`config.mk`:
```
export PLATFORM = asap7
export DESIGN_NAME = router_fifo_flat
export DESIGN_NICKNAME = d
export VERILOG_FILES = /design/src/rtl/router_pkg.sv /design/src/rtl/router_fifo_if.sv /design/src/rtl/router_fifo_mem.sv /design/src/rtl/router_fifo.sv /design/src/flat_wrapper.sv
export SDC_FILE = /design/constraint.sdc
export NUM_CORES = 1
export LEC_CHECK = 0
export ABC_CLOCK_PERIOD_IN_PS = 430
export CAP_MARGIN = 20
export CORE_ASPECT_RATIO = 0.5
export CORE_UTILIZATION = 46
export CORNER = TC
export DETAILED_ROUTE_END_ITERATION = 6
export DONT_BUFFER_PORTS = 1
export PLACE_DENSITY = 0.69
export REMOVE_ABC_BUFFERS = 1
export SYNTH_ARGS = -nofsm -noshare
export SYNTH_HDL_FRONTEND = slang
export SYNTH_SLANG_ARGS = --single-unit
```
`constraint.sdc`:
```
# times in ps, capacitances in fF
create_clock -name clk -period 430 [get_ports clk]
set_input_delay 21.5 -clock clk [delete_from_list [all_inputs] [get_ports clk]]
set_output_delay 21.5 -clock clk [all_outputs]
set_load 1 [all_outputs]
```
`src/rtl/router_pkg.sv`:
```
// Shared definitions for the 1x3 router blocks (router_register, router_fsm,
// router_fifo).
//   - Header byte field positions (address and payload length).
//   - Default FIFO geometry.
//   - Stored FIFO word layout: header flag above the data byte.
//   - Helper that advances the remaining-byte count on each FIFO read.
package router_pkg;

  localparam int ADDR_LSB   = 0;
  localparam int ADDR_MSB   = 1;
  localparam int LEN_LSB    = 2;
  localparam int LEN_MSB    = 7;

  localparam int FIFO_DEPTH = 16;
  localparam int FIFO_WIDTH = 8;
  localparam int HDR_BIT    = FIFO_WIDTH;

  typedef struct packed {
    logic                  hdr;
    logic [FIFO_WIDTH-1:0] data;
  } fifo_word_t;

  // Remaining-count update for one read.
  // - A header loads payload length plus one, so the parity byte is counted.
  // - Any other byte counts down and saturates at zero.
  function automatic logic [6:0] next_rcnt(input logic [6:0] cur,
                                           input logic       hdr,
                                           input logic [5:0] len);
    logic [6:0] nxt;
    if (hdr) begin
      nxt = {1'b0, len} + 7'd1;
    end else if (cur != 7'd0) begin
      nxt = cur - 7'd1;
    end else begin
      nxt = 7'd0;
    end
    return nxt;
  endfunction

endpackage

```
`src/rtl/router_fifo_if.sv`:
```
// Bus between a router_fifo and its producer/consumer.
//
// Handshake semantics:
// - A write is accepted on a rising edge when write_enb=1 and full=0.
// - A read is accepted on a rising edge when read_enb=1 and empty=0.
// - Both conditions are judged on pre-edge flags.
// - Requests that are not accepted are dropped, not held.
// - soft_reset flushes the FIFO and overrides both requests in the same cycle.
//
// Modports:
// - master: the side that issues requests.
// - slave:  the FIFO itself.
interface router_fifo_if #(parameter int WIDTH = 8);
  logic             soft_reset;
  logic             write_enb;
  logic             read_enb;
  logic             lfd_state;
  logic [WIDTH-1:0] data_in;
  logic [WIDTH-1:0] data_out;
  logic             full;
  logic             empty;
  logic             pkt_active;

  modport master (
    output soft_reset, write_enb, read_enb, lfd_state, data_in,
    input  data_out, full, empty, pkt_active
  );

  modport slave (
    input  soft_reset, write_enb, read_enb, lfd_state, data_in,
    output data_out, full, empty, pkt_active
  );
endinterface

```
`src/rtl/router_fifo_mem.sv`:
```
// Simple dual-port storage array for router_fifo.
// Ports:
// - clk:     rising-edge clock.
// - wr_en / wr_addr / wr_data: synchronous write port.
// - rd_en / rd_addr:           synchronous read port.
// - rd_data: registered read data; loads only when rd_en=1, holds otherwise.
// The array has no reset; the pointer logic in router_fifo decides which
// contents are meaningful.
module router_fifo_mem #(
  parameter int DEPTH = 16,
  parameter int W     = 9,
  parameter int AW    = 4
) (
  input  logic          clk,
  input  logic          wr_en,
  input  logic [AW-1:0] wr_addr,
  input  logic [W-1:0]  wr_data,
  input  logic          rd_en,
  input  logic [AW-1:0] rd_addr,
  output logic [W-1:0]  rd_data
);

  logic [W-1:0] mem_q [DEPTH];
  logic [W-1:0] rd_data_q;

  always_ff @(posedge clk) begin
    if (wr_en) begin
      mem_q[wr_addr] <= wr_data;
    end
  end

  always_ff @(posedge clk) begin
    if (rd_en) begin
      rd_data_q <= mem_q[rd_addr];
    end
  end

  assign rd_data = rd_data_q;

endmodule

```
`src/rtl/router_fifo.sv`:
```
// Per-destination output FIFO of the 1x3 router.
// Bytes are captured from router_register, with the header byte flagged.
// Packets are presented in order to the read port.
//
// Ports:
// - clk: rising-edge clock.
// - rst: asynchronous active-high reset.
// - bus: router_fifo_if.slave
//   - inputs:  soft_reset, write_enb, read_enb, lfd_state, data_in
//   - outputs: data_out, full, empty, pkt_active
//
// The remaining-byte count of the packet being read is held in rcnt;
// pkt_active reports whether it is non-zero.
module router_fifo
  import router_pkg::*;
#(
  parameter int DEPTH = FIFO_DEPTH,
  parameter int WIDTH = FIFO_WIDTH
) (
  input  logic          clk,
  input  logic          rst,
  router_fifo_if.slave  bus
);

  localparam int AW = $clog2(DEPTH);

  logic [AW:0]    wr_ptr_q, wr_ptr_d;
  logic [AW:0]    rd_ptr_q, rd_ptr_d;
  logic           out_clr_q, out_clr_d;
  logic           fresh_q, fresh_d;
  logic [6:0]     rcnt_base_q, rcnt_base_d;
  logic [6:0]     rcnt;
  logic           full, empty, do_wr, do_rd;
  logic [WIDTH:0] rd_word;

  assign empty = (wr_ptr_q == rd_ptr_q);
  assign full  = (wr_ptr_q[AW] != rd_ptr_q[AW]) &&
                 (wr_ptr_q[AW-1:0] == rd_ptr_q[AW-1:0]);

  assign do_wr = bus.write_enb && !full  && !bus.soft_reset;
  assign do_rd = bus.read_enb  && !empty && !bus.soft_reset;

  router_fifo_mem #(
    .DEPTH (DEPTH),
    .W     (WIDTH + 1),
    .AW    (AW)
  ) u_mem (
    .clk     (clk),
    .wr_en   (do_wr),
    .wr_addr (wr_ptr_q[AW-1:0]),
    .wr_data ({bus.lfd_state, bus.data_in}),
    .rd_en   (do_rd),
    .rd_addr (rd_ptr_q[AW-1:0]),
    .rd_data (rd_word)
  );

  // The array's read register has no reset.
  // - out_clr_q forces data_out to zero after any reset, until the next read.
  // - The read word appears only after the read edge, so the count is split:
  //   rcnt_base_q holds the count before the newest read.
  //   fresh_q says that read still has to be applied.
  // - rcnt therefore changes on the same edge as data_out, and async reset
  //   clears it at once.
  always_comb begin
    rcnt = rcnt_base_q;
    if (fresh_q) begin
      rcnt = next_rcnt(rcnt_base_q, rd_word[WIDTH], rd_word[LEN_MSB:LEN_LSB]);
    end
  end

  always_comb begin
    wr_ptr_d    = wr_ptr_q;
    rd_ptr_d    = rd_ptr_q;
    out_clr_d   = out_clr_q;
    rcnt_base_d = rcnt;
    fresh_d     = do_rd;
    if (bus.soft_reset) begin
      wr_ptr_d    = '0;
      rd_ptr_d    = '0;
      out_clr_d   = 1'b1;
      rcnt_base_d = 7'd0;
      fresh_d     = 1'b0;
    end else begin
      if (do_wr) begin
        wr_ptr_d = wr_ptr_q + 1'b1;
      end
      if (do_rd) begin
        rd_ptr_d  = rd_ptr_q + 1'b1;
        out_clr_d = 1'b0;
      end
    end
  end

  always_ff @(posedge clk or posedge rst) begin
    if (rst) begin
      wr_ptr_q    <= '0;
      rd_ptr_q    <= '0;
      out_clr_q   <= 1'b1;
      rcnt_base_q <= 7'd0;
      fresh_q     <= 1'b0;
    end else begin
      wr_ptr_q    <= wr_ptr_d;
      rd_ptr_q    <= rd_ptr_d;
      out_clr_q   <= out_clr_d;
      rcnt_base_q <= rcnt_base_d;
      fresh_q     <= fresh_d;
    end
  end

  assign bus.data_out   = out_clr_q ? '0 : rd_word[WIDTH-1:0];
  assign bus.full       = full;
  assign bus.empty      = empty;
  assign bus.pkt_active = (rcnt != 7'd0);

endmodule

```
`src/flat_wrapper.sv`:
```
// flat-port wrapper written by rule: the top's interface ports become plain ports
module router_fifo_flat import router_pkg::*;
#(
  parameter int DEPTH = FIFO_DEPTH,
  parameter int WIDTH = FIFO_WIDTH
)
  (clk, rst, bus_soft_reset, bus_write_enb, bus_read_enb, bus_lfd_state, bus_data_in, bus_data_out, bus_full, bus_empty, bus_pkt_active);
  router_fifo_if #(.WIDTH(WIDTH)) bus_i ();
  input  logic clk;
  input  logic rst;
  input wire logic [$bits(bus_i.soft_reset)-1:0] bus_soft_reset;
  input wire logic [$bits(bus_i.write_enb)-1:0] bus_write_enb;
  input wire logic [$bits(bus_i.read_enb)-1:0] bus_read_enb;
  input wire logic [$bits(bus_i.lfd_state)-1:0] bus_lfd_state;
  input wire logic [$bits(bus_i.data_in)-1:0] bus_data_in;
  output wire logic [$bits(bus_i.data_out)-1:0] bus_data_out;
  output wire logic [$bits(bus_i.full)-1:0] bus_full;
  output wire logic [$bits(bus_i.empty)-1:0] bus_empty;
  output wire logic [$bits(bus_i.pkt_active)-1:0] bus_pkt_active;
  assign bus_i.soft_reset = bus_soft_reset;
  assign bus_i.write_enb = bus_write_enb;
  assign bus_i.read_enb = bus_read_enb;
  assign bus_i.lfd_state = bus_lfd_state;
  assign bus_i.data_in = bus_data_in;
  assign bus_data_out = bus_i.data_out;
  assign bus_full = bus_i.full;
  assign bus_empty = bus_i.empty;
  assign bus_pkt_active = bus_i.pkt_active;
  router_fifo #(.DEPTH(DEPTH), .WIDTH(WIDTH)) u_core (.clk(clk), .rst(rst), .bus(bus_i));
endmodule
```
`asap7_excerpts/config.mk`:
```
# Excerpt of asap7/config.mk
# A value set with ?= is a default, which the design's own settings replace.
export DONT_USE_CELLS          = *x1p*_ASAP7* *xp*_ASAP7*
export DONT_USE_CELLS          += SDF* ICG*
export IO_PLACER_H             ?= M4
export IO_PLACER_V             ?= M5
export MIN_ROUTING_LAYER       ?= M2
export MIN_CLK_ROUTING_LAYER   ?= M4
export MAX_ROUTING_LAYER       ?= M7
```
`asap7_excerpts/tech.lef`:
```
# Excerpt of asap7/lef/asap7_tech_1x_201209.lef
LAYER M2
  TYPE ROUTING ;
  DIRECTION HORIZONTAL ;
  WIDTH 0.018 ;
  PITCH 0.045 0.036 ;
END M2
LAYER M3
  TYPE ROUTING ;
  DIRECTION VERTICAL ;
  PITCH 0.036 ;
  WIDTH 0.018 ;
END M3
LAYER M4
  TYPE ROUTING ;
  DIRECTION HORIZONTAL ;
  PITCH 0.048 ;
  WIDTH 0.024 ;
END M4
LAYER M5
  TYPE ROUTING ;
  DIRECTION VERTICAL ;
  PITCH 0.048 ;
  WIDTH 0.024 ;
END M5
LAYER M6
  TYPE ROUTING ;
  DIRECTION HORIZONTAL ;
  PITCH 0.064 ;
  WIDTH 0.032 ;
END M6
LAYER M7
  TYPE ROUTING ;
  DIRECTION VERTICAL ;
  PITCH 0.064 ;
  WIDTH 0.032 ;
  TYPE ROUTING ;
  DIRECTION VERTICAL ;
END M7
# Excerpt of asap7/lef/asap7sc7p5t_28_R_1x_220121a.lef
SITE asap7sc7p5t
  CLASS CORE ;
  SIZE 0.054 BY 0.270 ;
END asap7sc7p5t
```
`asap7_excerpts/setRC.tcl`:
```
# Excerpt of asap7/setRC.tcl
# kohm/um and fF/um, for estimates until the routed wires are extracted.
set_layer_rc -layer M2 -resistance 4.62311E-02 -capacitance 1.84542E-01
set_layer_rc -layer M3 -resistance 3.63251E-02 -capacitance 1.53955E-01
set_layer_rc -layer M4 -resistance 2.03083E-02 -capacitance 1.89434E-01
set_layer_rc -layer M5 -resistance 1.93005E-02 -capacitance 1.71593E-01
set_layer_rc -layer M6 -resistance 1.18619E-02 -capacitance 1.76146E-01
set_layer_rc -layer M7 -resistance 1.25311E-02 -capacitance 1.47030E-01
set_wire_rc -signal -resistance 3.23151E-02 -capacitance 1.73323E-01
set_wire_rc -clock -resistance 5.13971E-02 -capacitance 1.44549E-01
```
`asap7_excerpts/cells.lib`:
```
/* An excerpt, not the whole library; the values are those that the flow read. Cells: for some kinds
   of gate, the type with the most total area after synthesis of the first run. It also covers part
   of the worst setup path after synthesis of the first run. Delay tables are given for some arcs of
   that path, cut to the rows and columns near its slews and loads. Where several tables fit an
   arc's edges, the slowest sets its delay; tables that set no delay on this path are left out. All
   files have the units and conditions of the first. Other cells, attributes and tables are omitted.
   */
/* asap7/lib/NLDM/asap7sc7p5t_AO_RVT_TT_nldm_211120.lib.gz */
library (asap7sc7p5t_AO_RVT_TT_nldm_211120) {
  delay_model : table_lookup;
  capacitive_load_unit (1,ff);
  leakage_power_unit : "1pW";
  time_unit : "1ps";
  voltage_unit : "1V";
  input_threshold_pct_fall : 50;
  input_threshold_pct_rise : 50;
  nom_temperature : 25;
  nom_voltage : 0.7;
  output_threshold_pct_fall : 50;
  output_threshold_pct_rise : 50;
  slew_lower_threshold_pct_fall : 10;
  slew_lower_threshold_pct_rise : 10;
  slew_upper_threshold_pct_fall : 90;
  slew_upper_threshold_pct_rise : 90;
  operating_conditions (PVT_0P7V_25C) {
    process : 1;
    temperature : 25;
    voltage : 0.7;
  }
  cell (AO21x1_ASAP7_75t_R) {
    area : 0.08748;
    leakage_power () {
      value : 121.333;
    }
    pin (Y) {
      direction : output;
      function : "(A1 * A2) + (B)";
      max_capacitance : 46.08;
    }
    pin (A1) {
      direction : input;
      capacitance : 0.556025;
    }
    pin (A2) {
      direction : input;
      capacitance : 0.57002;
    }
    pin (B) {
      direction : input;
      capacitance : 0.570737;
    }
  }
}
/* asap7/lib/NLDM/asap7sc7p5t_INVBUF_RVT_TT_nldm_220122.lib.gz */
library (asap7sc7p5t_INVBUF_RVT_TT_nldm_211120) {
  lu_table_template (delay_template_7x7_x1) {
    variable_1 : input_net_transition;
    variable_2 : total_output_net_capacitance;
  }
  cell (BUFx6f_ASAP7_75t_R) {
    area : 0.1458;
    pin (Y) {
      direction : output;
      function : "A";
      max_capacitance : 184.32;
      timing () {
        related_pin : "A";
        timing_sense : positive_unate;
        timing_type : combinational;
        cell_fall (delay_template_7x7_x1) {
          index_1 ("10, 20, 40");
          index_2 ("2.88, 5.76, 11.52");
          values ( \
            "17.6858, 19.9362, 23.7036", \
            "21.2604, 23.4789, 27.2467", \
            "27.2737, 29.6023, 33.501" \
          );
        }
      }
    }
    pin (A) {
      direction : input;
      capacitance : 1.20287;
    }
  }
  cell (INVx6_ASAP7_75t_R) {
    area : 0.11664;
    pin (Y) {
      direction : output;
      function : "!A";
      max_capacitance : 368.64;
      timing () {
        related_pin : "A";
        timing_sense : negative_unate;
        timing_type : combinational;
        cell_fall (delay_template_7x7_x1) {
          index_1 ("10, 20");
          index_2 ("5.76, 11.52, 23.04");
          values ( \
            "8.46173, 11.5982, 17.9312", \
            "11.0052, 15.1071, 21.6128" \
          );
        }
      }
    }
    pin (A) {
      direction : input;
      capacitance : 3.48244;
    }
  }
}
/* asap7/lib/NLDM/asap7sc7p5t_OA_RVT_TT_nldm_211120.lib.gz */
library (asap7sc7p5t_OA_RVT_TT_nldm_211120) {
  lu_table_template (delay_template_7x7_x1) {
    variable_1 : input_net_transition;
    variable_2 : total_output_net_capacitance;
  }
  cell (OA211x2_ASAP7_75t_R) {
    area : 0.11664;
    leakage_power () {
      value : 158.446;
    }
    pin (Y) {
      direction : output;
      function : "(A1 * B * C) + (A2 * B * C)";
      max_capacitance : 92.16;
    }
    pin (A1) {
      direction : input;
      capacitance : 0.488092;
    }
    pin (A2) {
      direction : input;
      capacitance : 0.516908;
    }
    pin (B) {
      direction : input;
      capacitance : 0.393812;
    }
    pin (C) {
      direction : input;
      capacitance : 0.404454;
    }
  }
  cell (OA21x2_ASAP7_75t_R) {
    area : 0.10206;
    pin (Y) {
      direction : output;
      function : "(A1 * B) + (A2 * B)";
      max_capacitance : 92.16;
      timing () {
        related_pin : "B";
        timing_sense : positive_unate;
        timing_type : combinational;
        when : "(A1 * !A2)";
        cell_rise (delay_template_7x7_x1) {
          index_1 ("5, 10, 20, 40");
          index_2 ("1.44, 2.88, 5.76");
          values ( \
            "21.7928, 25.4705, 31.8497", \
            "22.9436, 26.6196, 33.0126", \
            "25.2324, 28.9025, 35.2839", \
            "29.2952, 33.0099, 39.4472" \
          );
        }
      }
    }
    pin (A1) {
      direction : input;
      capacitance : 0.554684;
    }
    pin (A2) {
      direction : input;
      capacitance : 0.584891;
    }
    pin (B) {
      direction : input;
      capacitance : 0.572654;
    }
  }
}
/* asap7/lib/NLDM/asap7sc7p5t_SEQ_RVT_TT_nldm_220123.lib */
library (asap7sc7p5t_SEQ_RVT_TT_nldm_220123) {
  lu_table_template (delay_template_7x7) {
    variable_1 : input_net_transition;
    variable_2 : total_output_net_capacitance;
  }
  cell (DFFASRHQNx1_ASAP7_75t_R) {
    area : 0.37908;
    pin (QN) {
      direction : output;
      function : "IQN";
      max_capacitance : 46.08;
      timing () {
        related_pin : "CLK";
        timing_sense : non_unate;
        timing_type : rising_edge;
        cell_fall (delay_template_7x7) {
          index_1 ("5, 10, 20");
          index_2 ("0.72, 1.44");
          values ( \
            "52.3163, 58.133", \
            "54.0278, 59.8579", \
            "57.3852, 63.2169" \
          );
        }
      }
    }
    pin (CLK) {
      direction : input;
      capacitance : 0.462899;
    }
    pin (D) {
      direction : input;
      capacitance : 0.561679;
    }
    pin (RESETN) {
      direction : input;
      capacitance : 0.73979;
    }
    pin (SETN) {
      direction : input;
      capacitance : 1.07945;
    }
    ff (IQN,IQNN) {
      clear : "!SETN";
      clocked_on : "CLK";
      next_state : "!D";
      preset : "!RESETN";
    }
  }
  cell (DFFHQNx1_ASAP7_75t_R) {
    area : 0.2916;
    leakage_power () {
      value : 229.737;
    }
    pin (QN) {
      direction : output;
      function : "IQN";
      max_capacitance : 46.08;
    }
    pin (CLK) {
      direction : input;
      capacitance : 0.474736;
    }
    pin (D) {
      direction : input;
      capacitance : 0.558822;
    }
    ff (IQN,IQNN) {
      clocked_on : "CLK";
      next_state : "!D";
    }
  }
}
/* asap7/lib/NLDM/asap7sc7p5t_SIMPLE_RVT_TT_nldm_211120.lib.gz */
library (asap7sc7p5t_SIMPLE_RVT_TT_nldm_211120) {
  lu_table_template (delay_template_7x7_x1) {
    variable_1 : input_net_transition;
    variable_2 : total_output_net_capacitance;
  }
  cell (NAND2x1_ASAP7_75t_R) {
    area : 0.08748;
    leakage_power () {
      value : 91.2355;
    }
    pin (Y) {
      direction : output;
      function : "(!A) + (!B)";
      max_capacitance : 46.08;
    }
    pin (A) {
      direction : input;
      capacitance : 0.990183;
    }
    pin (B) {
      direction : input;
      capacitance : 0.990331;
    }
  }
  cell (NOR2x1_ASAP7_75t_R) {
    area : 0.08748;
    leakage_power () {
      value : 82.0628;
    }
    pin (Y) {
      direction : output;
      function : "(!A * !B)";
      max_capacitance : 46.08;
    }
    pin (A) {
      direction : input;
      capacitance : 1.00136;
    }
    pin (B) {
      direction : input;
      capacitance : 1.01718;
    }
  }
  cell (OR5x1_ASAP7_75t_R) {
    area : 0.11664;
    pin (Y) {
      direction : output;
      function : "(A) + (B) + (C) + (D) + (E)";
      max_capacitance : 46.08;
      timing () {
        related_pin : "E";
        timing_sense : positive_unate;
        timing_type : combinational;
        cell_rise (delay_template_7x7_x1) {
          index_1 ("5, 10, 20");
          index_2 ("0.72, 1.44");
          values ( \
            "19.0909, 22.5053", \
            "20.8341, 24.237", \
            "24.3858, 27.7467" \
          );
        }
      }
    }
    pin (A) {
      direction : input;
      capacitance : 0.516661;
    }
    pin (B) {
      direction : input;
      capacitance : 0.469667;
    }
    pin (C) {
      direction : input;
      capacitance : 0.468006;
    }
    pin (D) {
      direction : input;
      capacitance : 0.468636;
    }
    pin (E) {
      direction : input;
      capacitance : 0.505944;
    }
  }
  cell (XOR2x2_ASAP7_75t_R) {
    area : 0.16038;
    pin (Y) {
      direction : output;
      function : "(A * !B) + (!A * B)";
      max_capacitance : 92.16;
      timing () {
        related_pin : "A";
        timing_sense : negative_unate;
        timing_type : combinational;
        when : "B";
        cell_rise (delay_template_7x7_x1) {
          index_1 ("5, 10, 20");
          index_2 ("1.44, 2.88, 5.76");
          values ( \
            "32.1664, 35.9781, 42.4961", \
            "33.7981, 37.603, 44.1245", \
            "37.0541, 40.8184, 47.3287" \
          );
        }
      }
    }
    pin (A) {
      direction : input;
      capacitance : 0.920837;
    }
    pin (B) {
      direction : input;
      capacitance : 0.972031;
    }
  }
}
```
## After elaboration in Yosys (flattened, before gate mapping)

Memories as Yosys holds them, arrays and structs flattened. A register that Yosys moved wholly into a read port is not among the register bits.
Cells that the tools add are included.

| storage, ports and cells | value |
|---|---|
| register bits after elaboration | 19 |
| memory bits (writable) | 144 |
| input port bits | 14 |
| output and inout bits | 11 |
| logic and storage cells | 39 |
| memories | 1 |

| cells by class | value |
|---|---|
| add/sub/neg operators | 4 |
| equality and inequality tests | 3 |
| multiplexer cells | 14 |
| reductions and logical operators | 12 |

Memory list:

| name | depth | bits a word | rd ports | clocked after Yosys merged registers in | wr ports | line | RTL |
|---|---|---|---|---|---|---|---|
| u_core.u_mem.mem_q | 16 | 9 | 1 | 1 | 1 | router_fifo_mem.sv:23 | `logic [W-1:0] mem_q [DEPTH];` |

Operators by type and width:

| operator | number |
|---|---|
| $mux 7 | 4 |
| $mux 5 | 4 |
| $reduce_bool 7->1 | 2 |
| $add 5x1->5 const B | 2 |
| $mux 8 | 1 |
| $add 6x1->7 const B | 1 |
| $sub 7x1->7 const B | 1 |
| $eq 5x5->1 | 1 |
| $logic_and 1x1->1 | 5 |
| $mux 1 | 5 |
| $eq 4x4->1 | 1 |
| $reduce_bool 2->1 | 2 |
| $logic_not 1->1 | 3 |
| $ne 1x1->1 | 1 |

## Depth between registers and ports, before layout

Gate-level depths: netlist of the first run.

| logic depth | value |
|---|---|
| word-level depth | 7 |
| mapped depth | 10 |
| mapped depth without buffers | 6 |

## By module

Synthesis of the first run repeated with hierarchy kept, for this count alone.

| second synthesis, totals | value |
|---|---|
| cell total of the unflattened synthesis | 926 |
| area total of the unflattened synthesis | 120.781 sq um |

Modules (own cells, without submodules):

| module | times used | cells an instance | area an instance (sq um) | seq. area each (sq um) |
|---|---|---|---|---|
| router_fifo_mem | 1 | 783 | 101.098 | 44.615 |
| router_fifo | 1 | 143 | 19.683 | 7.203 |

## Worst setup path before layout of the first run

Ideal clock, no wire load.

| timing | value |
|---|---|
| path kind | register to register |
| from | register u_core.wr_ptr_q[0] |
| to | memory u_core.u_mem.mem_q[14][7] |
| library setup time | 18.0 ps |
| arrival | 294.3 ps |
| required time | 412.0 ps |
| setup slack | 117.7 ps |
| cell stages (with the launch flop) | 11 |
| path buffers | 4 |
| period minus slack after synthesis | 312.3 ps |
| cell sequence | DFFASRHQNx1 -> BUFx6f -> XOR2x2 -> OR5x1 -> BUFx6f -> INVx6 -> OR5x1 -> BUFx6f -> BUFx12f -> NAND2x2 -> OA21x2 |

| between the ends | value |
|---|---|
| cells in the longest elaborated chain, start to end | 7 |

Ends and longest elaborated chain:

| item | line | RTL |
|---|---|---|
| from (decl) | router_fifo.sv:27 | `logic [AW:0] wr_ptr_q, wr_ptr_d;` |
| from (signal assigned) | router_fifo.sv:102 | `wr_ptr_q <= wr_ptr_d;` |
| $eq 4x4->1 | router_fifo.sv:38 | `(wr_ptr_q[AW-1:0] == rd_ptr_q[AW-1:0]);` |
| $logic_and 1x1->1 | router_fifo.sv:37 | `assign full = (wr_ptr_q[AW] != rd_ptr_q[AW]) &&` |
| named net bus_full | flat_wrapper.sv:17 | `output wire logic [$bits(bus_i.full)-1:0] bus_full;` |
| $logic_not 1->1 | router_fifo.sv:40 | `assign do_wr = bus.write_enb && !full && !bus.soft_reset;` |
| $logic_and 1x1->1 (2 in series) | router_fifo.sv:40 |  |
| $mux 1 | router_fifo_mem.sv:27 | `if (wr_en) begin` |
| $mux 1 (not written as such) | router_fifo_mem.sv:28 | `mem_q[wr_addr] <= wr_data;` |
| to (decl) | router_fifo_mem.sv:23 |  |

The timed path passes the listed nets, and every way through them passes these cells.

## Worst setup path after layout of the first run

| timing | value |
|---|---|
| from | register u_core.fresh_q |
| to | output port bus_pkt_active |

| between the ends | value |
|---|---|
| cells in the longest elaborated chain, start to end | 2 |

Ends and longest elaborated chain:

| item | line | RTL |
|---|---|---|
| from (decl) | router_fifo.sv:30 | `logic fresh_q, fresh_d;` |
| from (signal assigned) | router_fifo.sv:106 | `fresh_q <= fresh_d;` |
| $mux 7 | router_fifo.sv:66 | `if (fresh_q) begin` |
| $reduce_bool 7->1 | router_fifo.sv:113 | `assign bus.pkt_active = (rcnt != 7'd0);` |
| to (decl) | flat_wrapper.sv:19 | `output wire logic [$bits(bus_i.pkt_active)-1:0] bus_pkt_active;` |

No other way between the ends.

## Cells and area after synthesis of the first run, for the excerpt's cell types

Instances and area:

| cell type | number | area of all instances (sq um) |
|---|---|---|
| DFFHQNx1 | 153 | 44.615 |
| AO21x1 | 120 | 10.498 |
| NOR2x1 | 112 | 9.798 |
| NAND2x1 | 104 | 9.098 |
| OA211x2 | 69 | 8.048 |
| DFFASRHQNx1 | 19 | 7.203 |
| OA21x2 | 50 | 5.103 |
| BUFx6f | 16 | 2.333 |
| XOR2x2 | 7 | 1.123 |
| OR5x1 | 8 | 0.933 |
| INVx6 | 1 | 0.117 |
| other types (25) | 298 | 25.865 |
| all cells | 957 | 124.732 |

## Cell delays on the worst setup path before layout of the first run

Ideal clock, no wire load.

| launch | value |
|---|---|
| path kind | register to register |
| launch clock arrival | 0.0 ps |

Arcs:

| cell type | pins | transitions | input transition (ps) | fanout | load (fF) | arc delay (ps) | arrival at the output (ps) |
|---|---|---|---|---|---|---|---|
| DFFASRHQNx1 | CLK -> QN | rise -> fall | 0.0 | 1 | 1.20 | 54.5 | 54.5 |
| BUFx6f | A -> Y | fall -> fall | 25.6 | 9 | 6.35 | 25.6 | 80.1 |
| XOR2x2 | A -> Y | fall -> rise | 12.3 | 2 | 0.99 | 33.4 | 113.4 |
| OR5x1 | E -> Y | rise -> rise | 11.2 | 1 | 1.20 | 23.5 | 136.9 |
| BUFx6f | A -> Y | rise -> rise | 15.5 | 8 | 9.01 | 23.0 | 160.0 |
| INVx6 | A -> Y | rise -> fall | 17.5 | 4 | 2.41 | 8.1 | 168.1 |
| OR5x1 | D -> Y | fall -> fall | 7.6 | 1 | 1.20 | 48.3 | 216.5 |
| BUFx6f | A -> Y | fall -> fall | 19.9 | 9 | 10.26 | 26.4 | 242.8 |
| BUFx12f | A -> Y | fall -> fall | 16.4 | 10 | 7.30 | 21.0 | 263.8 |
| NAND2x2 | B -> Y | fall -> rise | 9.6 | 1 | 0.57 | 8.3 | 272.2 |
| OA21x2 | B -> Y | rise -> rise | 16.3 | 1 | 0.56 | 22.1 | 294.3 |

| at the end point | value |
|---|---|
| arrival | 294.3 ps |
| required time | 412.0 ps |
| setup slack | 117.7 ps |

==> out/summary.txt, run 1 <==
GR Util M2: 22.7%
# DRC: 0
clock root buffer: BUFx8
Via Count: 8424
yosys warns: 1
Worst Path Arrival: 374 ps
setup violators final: 0
routed vias/inst: 7.85
die area: 345 sq um
Worst-path clk slew: 14 ps
post-detail-place hpwl: 1600 microns
Net Sw Power: 456 uW
delay-heaviest family, CP: compound AO/OA/AOI/OAI gates
Power Density: 12100 mW/mm^2
Setup crit end kind: output pin
Rel. slew slack: 39.5%
Initial Utilization: 47.4%
GR peak layer: M2
register share of total power: 39.4%
Final Util: 50.7%
Top FF cell, synth: DFFHQNx1
Resized cells post-CTS: 0
commonest non-fill, non-tap cells in the layout: DFFHQNx1, AO21x1, NOR2x1
Pint: 1160 uW
hold_buf cts: 43
setup bufs post-CTS: 0
Clock Skew: 6.83 ps
run status: complete, no violations
GRT Util Overall: 9.14%
fin crit period: 396 ps
VDD IR max: 0.00462 V
die width: 25.3 microns
Post-DRT Antenna Nets: 0
worst skew pair latency: 79 ps
switch share: 28.1%
Startpoint Class: register
ratio of cells with drive above 1 in the final layout: 28.6%
largest net degree at the start of global routing: 130
syn_area_per_cell: 0.130 sq um
number of global-route vias before repair: 7424
CTS H-tree lvls: 4
# rows: 42
total core area: 263 sq um
io pins: 25
Yosys reg bits: 172
Bufs on Longest Clock Path: 2
Gate power share: 23.5%
Leak: 0.125 uW
NumNets Final: 990
hold_ws: 7.61 ps
M4 Use GR: 2.18%
Max-Cap Viols: 0
synth unique cells: 36
routed length per instance: 2.36 microns
Slowest-stage cell, CP: DFFASRHQNx1
Max Fclk: 2.53 GHz
global route overflow: 0
Post-Syn Instances: 957
Port Buf Inserts: 0
first-pass GRT wire length: 3950 microns
Final Power: 1620 uW
Ant. Diodes: 0
die height: 13.6 microns
GR Util M3: 17.6%
Sink Count: 172
Final GP Congestion: 0.585
Syn Std Cell Area: 125 sq um
Worst-Margin Slew: 194 ps
max-slew violations: 0
Max Fanout on Critical Path: 11
cts bufs inserted: 17
RSZ-0062 raised after global routing: no
critical path type: reg2out
First-pass DRT Iterations: 4
WP buf/inv: 1
Iter 0 DRT Violations: 213
TritonCTS clock tree: built
most common cell after layout, fill and taps aside: DFFHQNx1
Area Growth Syn to Fin: 6.93%
drt total wl: 2530 microns
Final period util: 92.1%
flip-flop and latch area: 51.8 sq um
register area share after synthesis: 41.5%
Final Hold Fails: 0
WP data required: 409 ps
HP Class: in2async
Async SR Flop Fraction: 11.0%
multi-input logic area: 60.5 sq um
worst path cell trace: INVx1, OA211x2, AO32x1, AO21x1, OR5x1
Slowest Stage Delay on Critical Path: 83 ps
clock share of power: 37.1%
fill count: 1278
cell usage after synthesis, types with 19 or more instances:
library cell | n | area [sq um]
NAND2x1 | 104 | 9.10
NOR2x1 | 112 | 9.80
AND2x2 | 32 | 2.80
DFFASRHQNx1 | 19 | 7.20
BUFx2 | 47 | 3.43
OA211x2 | 69 | 8.05
OR3x1 | 22 | 1.92
DFFHQNx1 | 153 | 44.6
OA21x2 | 50 | 5.10
INVx1 | 79 | 3.46
AO21x1 | 120 | 10.5
flip-flops by register name (all words and copies together) (netlist names):
register / flops
u_core.fresh_q: 1
u_core.out_clr_q: 1
u_core.rcnt_base_q: 7
u_core.rd_ptr_q: 5
u_core.u_mem.mem_q: 144
u_core.u_mem.rd_data: 9
u_core.wr_ptr_q: 5
routing by layer:
layer  vias to the layer above  wire length (microns)  share of wire [%]
M1                        3236                      -                  -
M6                           2                      1              0.040
M3                         459                   1150                 45
M7                           -                      4               0.16
M5                           2                     46                1.8
M4                          46                    246                9.7
M2                        4679                   1080                 43
through the flow:
stage / instances / area (sq um) / setup TNS, ps / setup slack [ps]
floorplan: 889 / 117 / -53392 / -355
global placement: 997 / 121 / 0 / 81.6
detailed placement: 997 / 121 / 0 / 78.7
CTS: 1072 / 133 / 0 / 32.3
global route: 1073 / 133 / 0 / 20.6
finish: 1073 / 133 / 0 / 34.1
worst register-to-register path, stage by stage (launching register included):
cell	delay (ps)
DFFASRHQNx1	68
BUFx6f	40
BUFx24	67
OA211x2	100
OA33x2	42
OA211x2	40
OA21x2	24
kinds of logic (layout without fill, tap and decap cells):
| logic type | count (synthesis) | after routing | share of synthesized area [%] |
|---|---|---|---|
| AOI/OAI and AO/OA | 286 | 286 | 23.8 |
| xor gates and xnor gates | 13 | 13 | 1.69 |
| buffers and inverters | 167 | 181 | 9.94 |
| DFF | 172 | 172 | 41.5 |
| other | 1 | 19 | 0.0351 |
| and+or+nand+nor | 318 | 318 | 23.0 |
layout make-up:
| cell class | instances | area share (%) |
|---|---|---|
| timing repair buffer | 68 | 4.38 |
| clock buffer | 25 | 5.74 |
| inverter | 81 | 2.72 |
| tie | 19 | 0.623 |
| sequential | 172 | 38.8 |
| multi-input combinational | 617 | 45.3 |
| tap | 84 | 1.84 |
| clock inverter | 7 | 0.503 |
path summary, 6_finish.rpt:
path	from	depth (start not counted)	to	slack, ps
max reg2reg	u_core.rd_ptr_q[0]	6	u_core.u_mem.rd_data[8]	41
max	u_core.fresh_q	5	bus_pkt_active	34
min reg2reg	u_core.u_mem.mem_q[11][5]	1	u_core.u_mem.mem_q[11][5]	50
max in group asynchronous	rst	6	u_core.wr_ptr_q[4]	369
min in group clk	bus_lfd_state	3	u_core.u_mem.mem_q[12][8]	8
min	rst	6	u_core.out_clr_q	8
power by group through the flow:
stage          Combinational [uW]  Clock [uW]  Sequential, uW
2_1_floorplan                 296           0             670
3_3_place_gp                  352           0             651
3_5_place_dp                  356           0             651
4_1_cts                       372         603             639
5_1_grt                       397         617             643
6_report                      380         601             639
No activity file was read; power rests on OpenSTA's default activity.
==> inputs of run 2 (changes only) <==
ABC_CLOCK_PERIOD_IN_PS = 460   (was 430)
clock period = 460 ps   (was 430 ps; I/O delays follow)
==> out/summary.txt, run 2 (synthesis gave the netlist of run 1 again) <==
Worst Path Arrival: 474 ps
hold_ws: 10.2 ps
GR Util M3: 17.8%
Leak: 0.121 uW
First-pass DRT Iterations: 4
max-slew violations: 19
Port Buf Inserts: 0
M4 Use GR: 2.64%
Final Power: 1470 uW
GR peak layer: M2
Pint: 1050 uW
global route overflow: 0
Max Fanout on Critical Path: 129
total core area: 263 sq um
Startpoint Class: register
routed vias/inst: 7.92
WP data required: 530 ps
TritonCTS clock tree: built
Clock Skew: 6.49 ps
Ant. Diodes: 0
RSZ-0062 raised after global routing: no
Setup crit end kind: register
Setup Slack @ Placement: 74.8 ps
GRT Util Overall: 9.27%
failing checks: slew limit
Max-Cap Viols: 0
Sink Count: 172
NumNets Final: 982
Final WS setup: 56.4 ps
Final period util: 87.7%
most common cell after layout, fill and taps aside: DFFHQNx1
Rel. slew slack: -1.37%
Area Growth Syn to Fin: 5.51%
die area: 345 sq um
critical path type: reg2reg
io pins: 25
Initial Utilization: 47.4%
largest net degree at the start of global routing: 130
clock root buffer: BUFx8
Bufs on Longest Clock Path: 2
die width: 25.3 microns
drt total wl: 2570 microns
switch share: 28.5%
clock share of power: 35.4%
register share of total power: 40.7%
max reg flops: 144
Worst-Margin Slew: 324 ps
routed length per instance: 2.42 microns
first-pass GRT wire length: 3970 microns
Max Fclk: 2.48 GHz
post-detail-place hpwl: 1680 microns
number of global-route vias before repair: 7423
setup slack, reg-to-reg: 56 ps
Power Density: 11200 mW/mm^2
run status: finished with violations
Gate power share: 23.9%
cts bufs inserted: 17
Via Count: 8438
Final Hold Fails: 0
GR Util M2: 22.7%
Iter 0 DRT Violations: 206
setup violators final: 0
die height: 13.6 microns
ratio of cells with drive above 1 in the final layout: 28.0%
commonest non-fill, non-tap cells in the layout: DFFHQNx1, AO21x1, NOR2x1
VDD IR max: 0.00469 V
# rows: 42
HP Class: in2reg
setup bufs post-CTS: 0
worst skew pair latency: 79 ps
Post-DRT Antenna Nets: 0
largest register by flop count: u_core.u_mem.mem_q
Final GP Congestion: 0.599
CTS H-tree lvls: 4
Worst-path clk slew: 15 ps
# DRC: 0
Net Sw Power: 420 uW
fin crit period: 404 ps
run 2: layout make-up:
class / instances / area, sq um
fill: 1294 / 132
clock inverter: 5 / 0.452
sequential: 172 / 51.8
tap: 84 / 2.45
tie: 19 / 0.831
clock buffer: 27 / 7.20
inverter: 81 / 3.63
timing repair buffer: 60 / 4.74
multi-input combinational: 617 / 60.5
run 2: per-stage QoR:
| stage | instances | utilization (%) | area (sq um) | TNS, ps |
|---|---|---|---|---|
| 5_1_grt | 1065 | 50.0 | 132 | 0 |
| 3_5_place_dp | 990 | 45.9 | 121 | 0 |
| 3_3_place_gp | 990 | 45.9 | 121 | 0 |
| 4_1_cts | 1065 | 50.0 | 132 | 0 |
| 6_report | 1065 | 50.0 | 132 | 0 |
| 2_1_floorplan | 889 | - | 117 | -48385 |
run 2: routing by layer:
layer | wire [microns] | vias to the layer above
M7 | 0 | -
M6 | 0 | 0
M5 | 53 | 0
M4 | 268 | 45
M3 | 1170 | 522
M2 | 1080 | 4649
M1 | - | 3222
run 2: power groups by stage:
stage	clock [uW]	sequential (uW)	combinational [uW]
floorplan	0	626	277
global placement	0	610	332
finish	522	599	351
detailed placement	0	610	334
CTS	524	599	350
global route	537	603	367
run 2: worst paths after layout:
| check | to | cells past startpoint | from |
|---|---|---|---|
| setup reg to reg | u_core.u_mem.rd_data[1] | 5 | u_core.rd_ptr_q[0] |
| setup / recovery | u_core.u_mem.rd_data[1] | 5 | u_core.rd_ptr_q[0] |
| max in group asynchronous | u_core.wr_ptr_q[4] | 6 | rst |
| hold reg to reg | u_core.u_mem.mem_q[11][2] | 1 | u_core.u_mem.mem_q[11][2] |
| min in group asynchronous | u_core.out_clr_q | 6 | rst |
| hold / removal | u_core.u_mem.mem_q[2][8] | 3 | bus_lfd_state |
run 2: what timing repair did:
action	4_1_cts	5_1_grt
setup endpoints to repair	0	0
hold endpoints to repair	175	0
hold buffers	43	0
resized for setup	0	0
run 2: worst max-delay path: stages (launching register included):
cell	delay, ps
DFFASRHQNx1	68
BUFx6f	50
OA211x2	88
OA33x2	42
OA211x2	38
OA21x2	24
==> inputs of run 3 (changes only) <==
SYNTH_HIERARCHICAL = 1   (was not set)
SYNTH_MINIMUM_KEEP_SIZE = 0   (was not set)
==> out/summary.txt, run 3 <==
Rel. slew slack: 48.8%
drt total wl: 2460 microns
Max Fanout on Critical Path: 18
Port Buf Inserts: 0
max reg flops: 144
VDD IR max: 0.00437 V
hold_buf cts: 47
Final Hold Fails: 0
HP Class: in2reg
die height: 13.5 microns
RSZ-0062 raised after global routing: no
Power Density: 10600 mW/mm^2
routed length per instance: 2.32 microns
Clock Skew: 6.44 ps
# DRC: 0
post-synth top area share: 36.9%
GRT Util Overall: 9.02%
setup bufs post-CTS: 0
Ant. Diodes: 0
most common cell in the netlist: NAND2x1
die area: 335 sq um
Setup crit end kind: register
yosys warns: 34
NumNets Final: 976
First-pass DRT Iterations: 4
io pins: 25
Resized cells post-CTS: 0
CTS H-tree lvls: 4
Worst-path clk slew: 13 ps
Sink Count: 172
Leak: 0.124 uW
global route overflow: 0
Gate power share: 21.0%
syn_area_per_cell: 0.130 sq um
Iter 0 DRT Violations: 205
fin crit period: 416 ps
dominant cells by area after synthesis: DFFHQNx1, NAND2x1, OA21x2
max-slew violations: 0
# rows: 42
Yosys top cell by area: DFFHQNx1
register area share after synthesis: 42.9%
critical path type: reg2reg
Top FF cell, synth: DFFHQNx1
Worst Path Arrival: 485 ps
placed instance count: 980
Syn Std Cell Area: 121 sq um
Initial Utilization: 46.6%
switch share: 26.9%
routed vias/inst: 7.61
clock share of power: 39.0%
synth unique cells: 37
Startpoint Class: register
cts bufs inserted: 17
clock root buffer: BUFx8
total core area: 259 sq um
Post-DRT Antenna Nets: 0
run status: complete, no violations
Worst-Margin Slew: 164 ps
TritonCTS clock tree: built
Pint: 1020 uW
fill count: 1226
WP data required: 530 ps
most common cell after layout, fill and taps aside: NAND2x1
Post-Syn Instances: 926
largest register by flop count: u_core/u_mem/mem_q
largest net degree at the start of global routing: 71
number of global-route vias before repair: 7090
register share of total power: 40.0%
Net Sw Power: 375 uW
setup violators final: 0
Via Count: 8055
Final GP Congestion: 0.555
post-detail-place hpwl: 1590 microns
die width: 24.9 microns
Final Util: 50.9%
Final period util: 90.3%
Yosys reg bits: 172
worst skew pair latency: 79 ps
Area Growth Syn to Fin: 9.22%
Max Fclk: 2.41 GHz
ratio of cells with drive above 1 in the final layout: 32.9%
Non-Filler Instances: 1059
Bufs on Longest Clock Path: 2
first-pass GRT wire length: 3760 microns
setup_tns: 0 ps
Post-synth top cells: NAND2x1, DFFHQNx1, OA21x2, AO21x1, INVx1
commonest non-fill, non-tap cells in the layout: NAND2x1, DFFHQNx1, OA21x2
Async SR Flop Fraction: 11.0%
Max-Cap Viols: 0
run 3: worst paths after layout:
check                                          from                   endpoint  slack [ps]  cells after the start
setup / recovery                 u_core/rd_ptr_q[1]  u_core/u_mem/mem_q[13][6]          44                      8
hold / removal                         bus_read_enb         u_core/rd_ptr_q[4]           6                      4
max in group asynchronous                       rst      u_core/rcnt_base_q[3]         396                      6
setup reg to reg                 u_core/rd_ptr_q[1]  u_core/u_mem/mem_q[13][6]          44                      8
hold reg to reg            u_core/u_mem/mem_q[6][3]   u_core/u_mem/mem_q[6][3]          65                      2
min in group asynchronous                       rst           u_core/out_clr_q          12                      6
run 3: power groups by stage:
stage               combinational [uW]  clock, uW  sequential [uW]
finish                             293        544              558
global route                       308        561              561
CTS                                293        547              559
detailed placement                 271          0              570
global placement                   269          0              570
floorplan                          237          0              566
run 3: critical path: stages, from the launching register on:
cell         delay, ps
DFFASRHQNx1         78
XOR2x2              44
OR5x1               38
AND3x1              52
AND3x1              77
AND3x1              35
BUFx3               38
NOR2x1              17
AO21x1              24
run 3: cell type report:
class                      instances  area [sq um]  share of cell area, %
clock buffer                      27          7.42                   5.63
clock inverter                     5          1.22                  0.928
inverter                          87          3.91                   2.96
multi-input combinational        602          59.4                   45.0
sequential                       172          51.8                   39.3
tap                               84          2.45                   1.86
tie                               19         0.831                  0.630
timing repair buffer              63          4.88                   3.70
run 3: metal layers:
layer | vias to the layer above | track usage [%] | wire length, microns
M5 | 0 | 1.79 | 35
M7 | - | 0 | 0
M2 | 4420 | 23.4 | 1070
M6 | 0 | 0 | 0
M4 | 37 | 2.89 | 289
M1 | 3157 | - | -
M3 | 441 | 16.1 | 1070
run 3: metrics by stage:
stage                     area (sq um)  worst slack, ps  hold WS (ps)  total power (uW)
final                              132             44.5          5.88              1400
after global routing               132             30.3          3.98              1430
after CTS                          132             48.7          3.57              1400
after detailed placement           120             50.9          21.4               841
after global placement             120             57.5          21.3               839
after floorplan                    116             -313          19.6               803
run 3: cell families after synthesis:
group	share of synthesized area, %
AO/OA/AOI/OAI	22.9
AND/OR/NAND/NOR	23.6
buffers and inverters	7.89
flip-flops	42.9
XOR/XNOR	2.66
other	0.0362
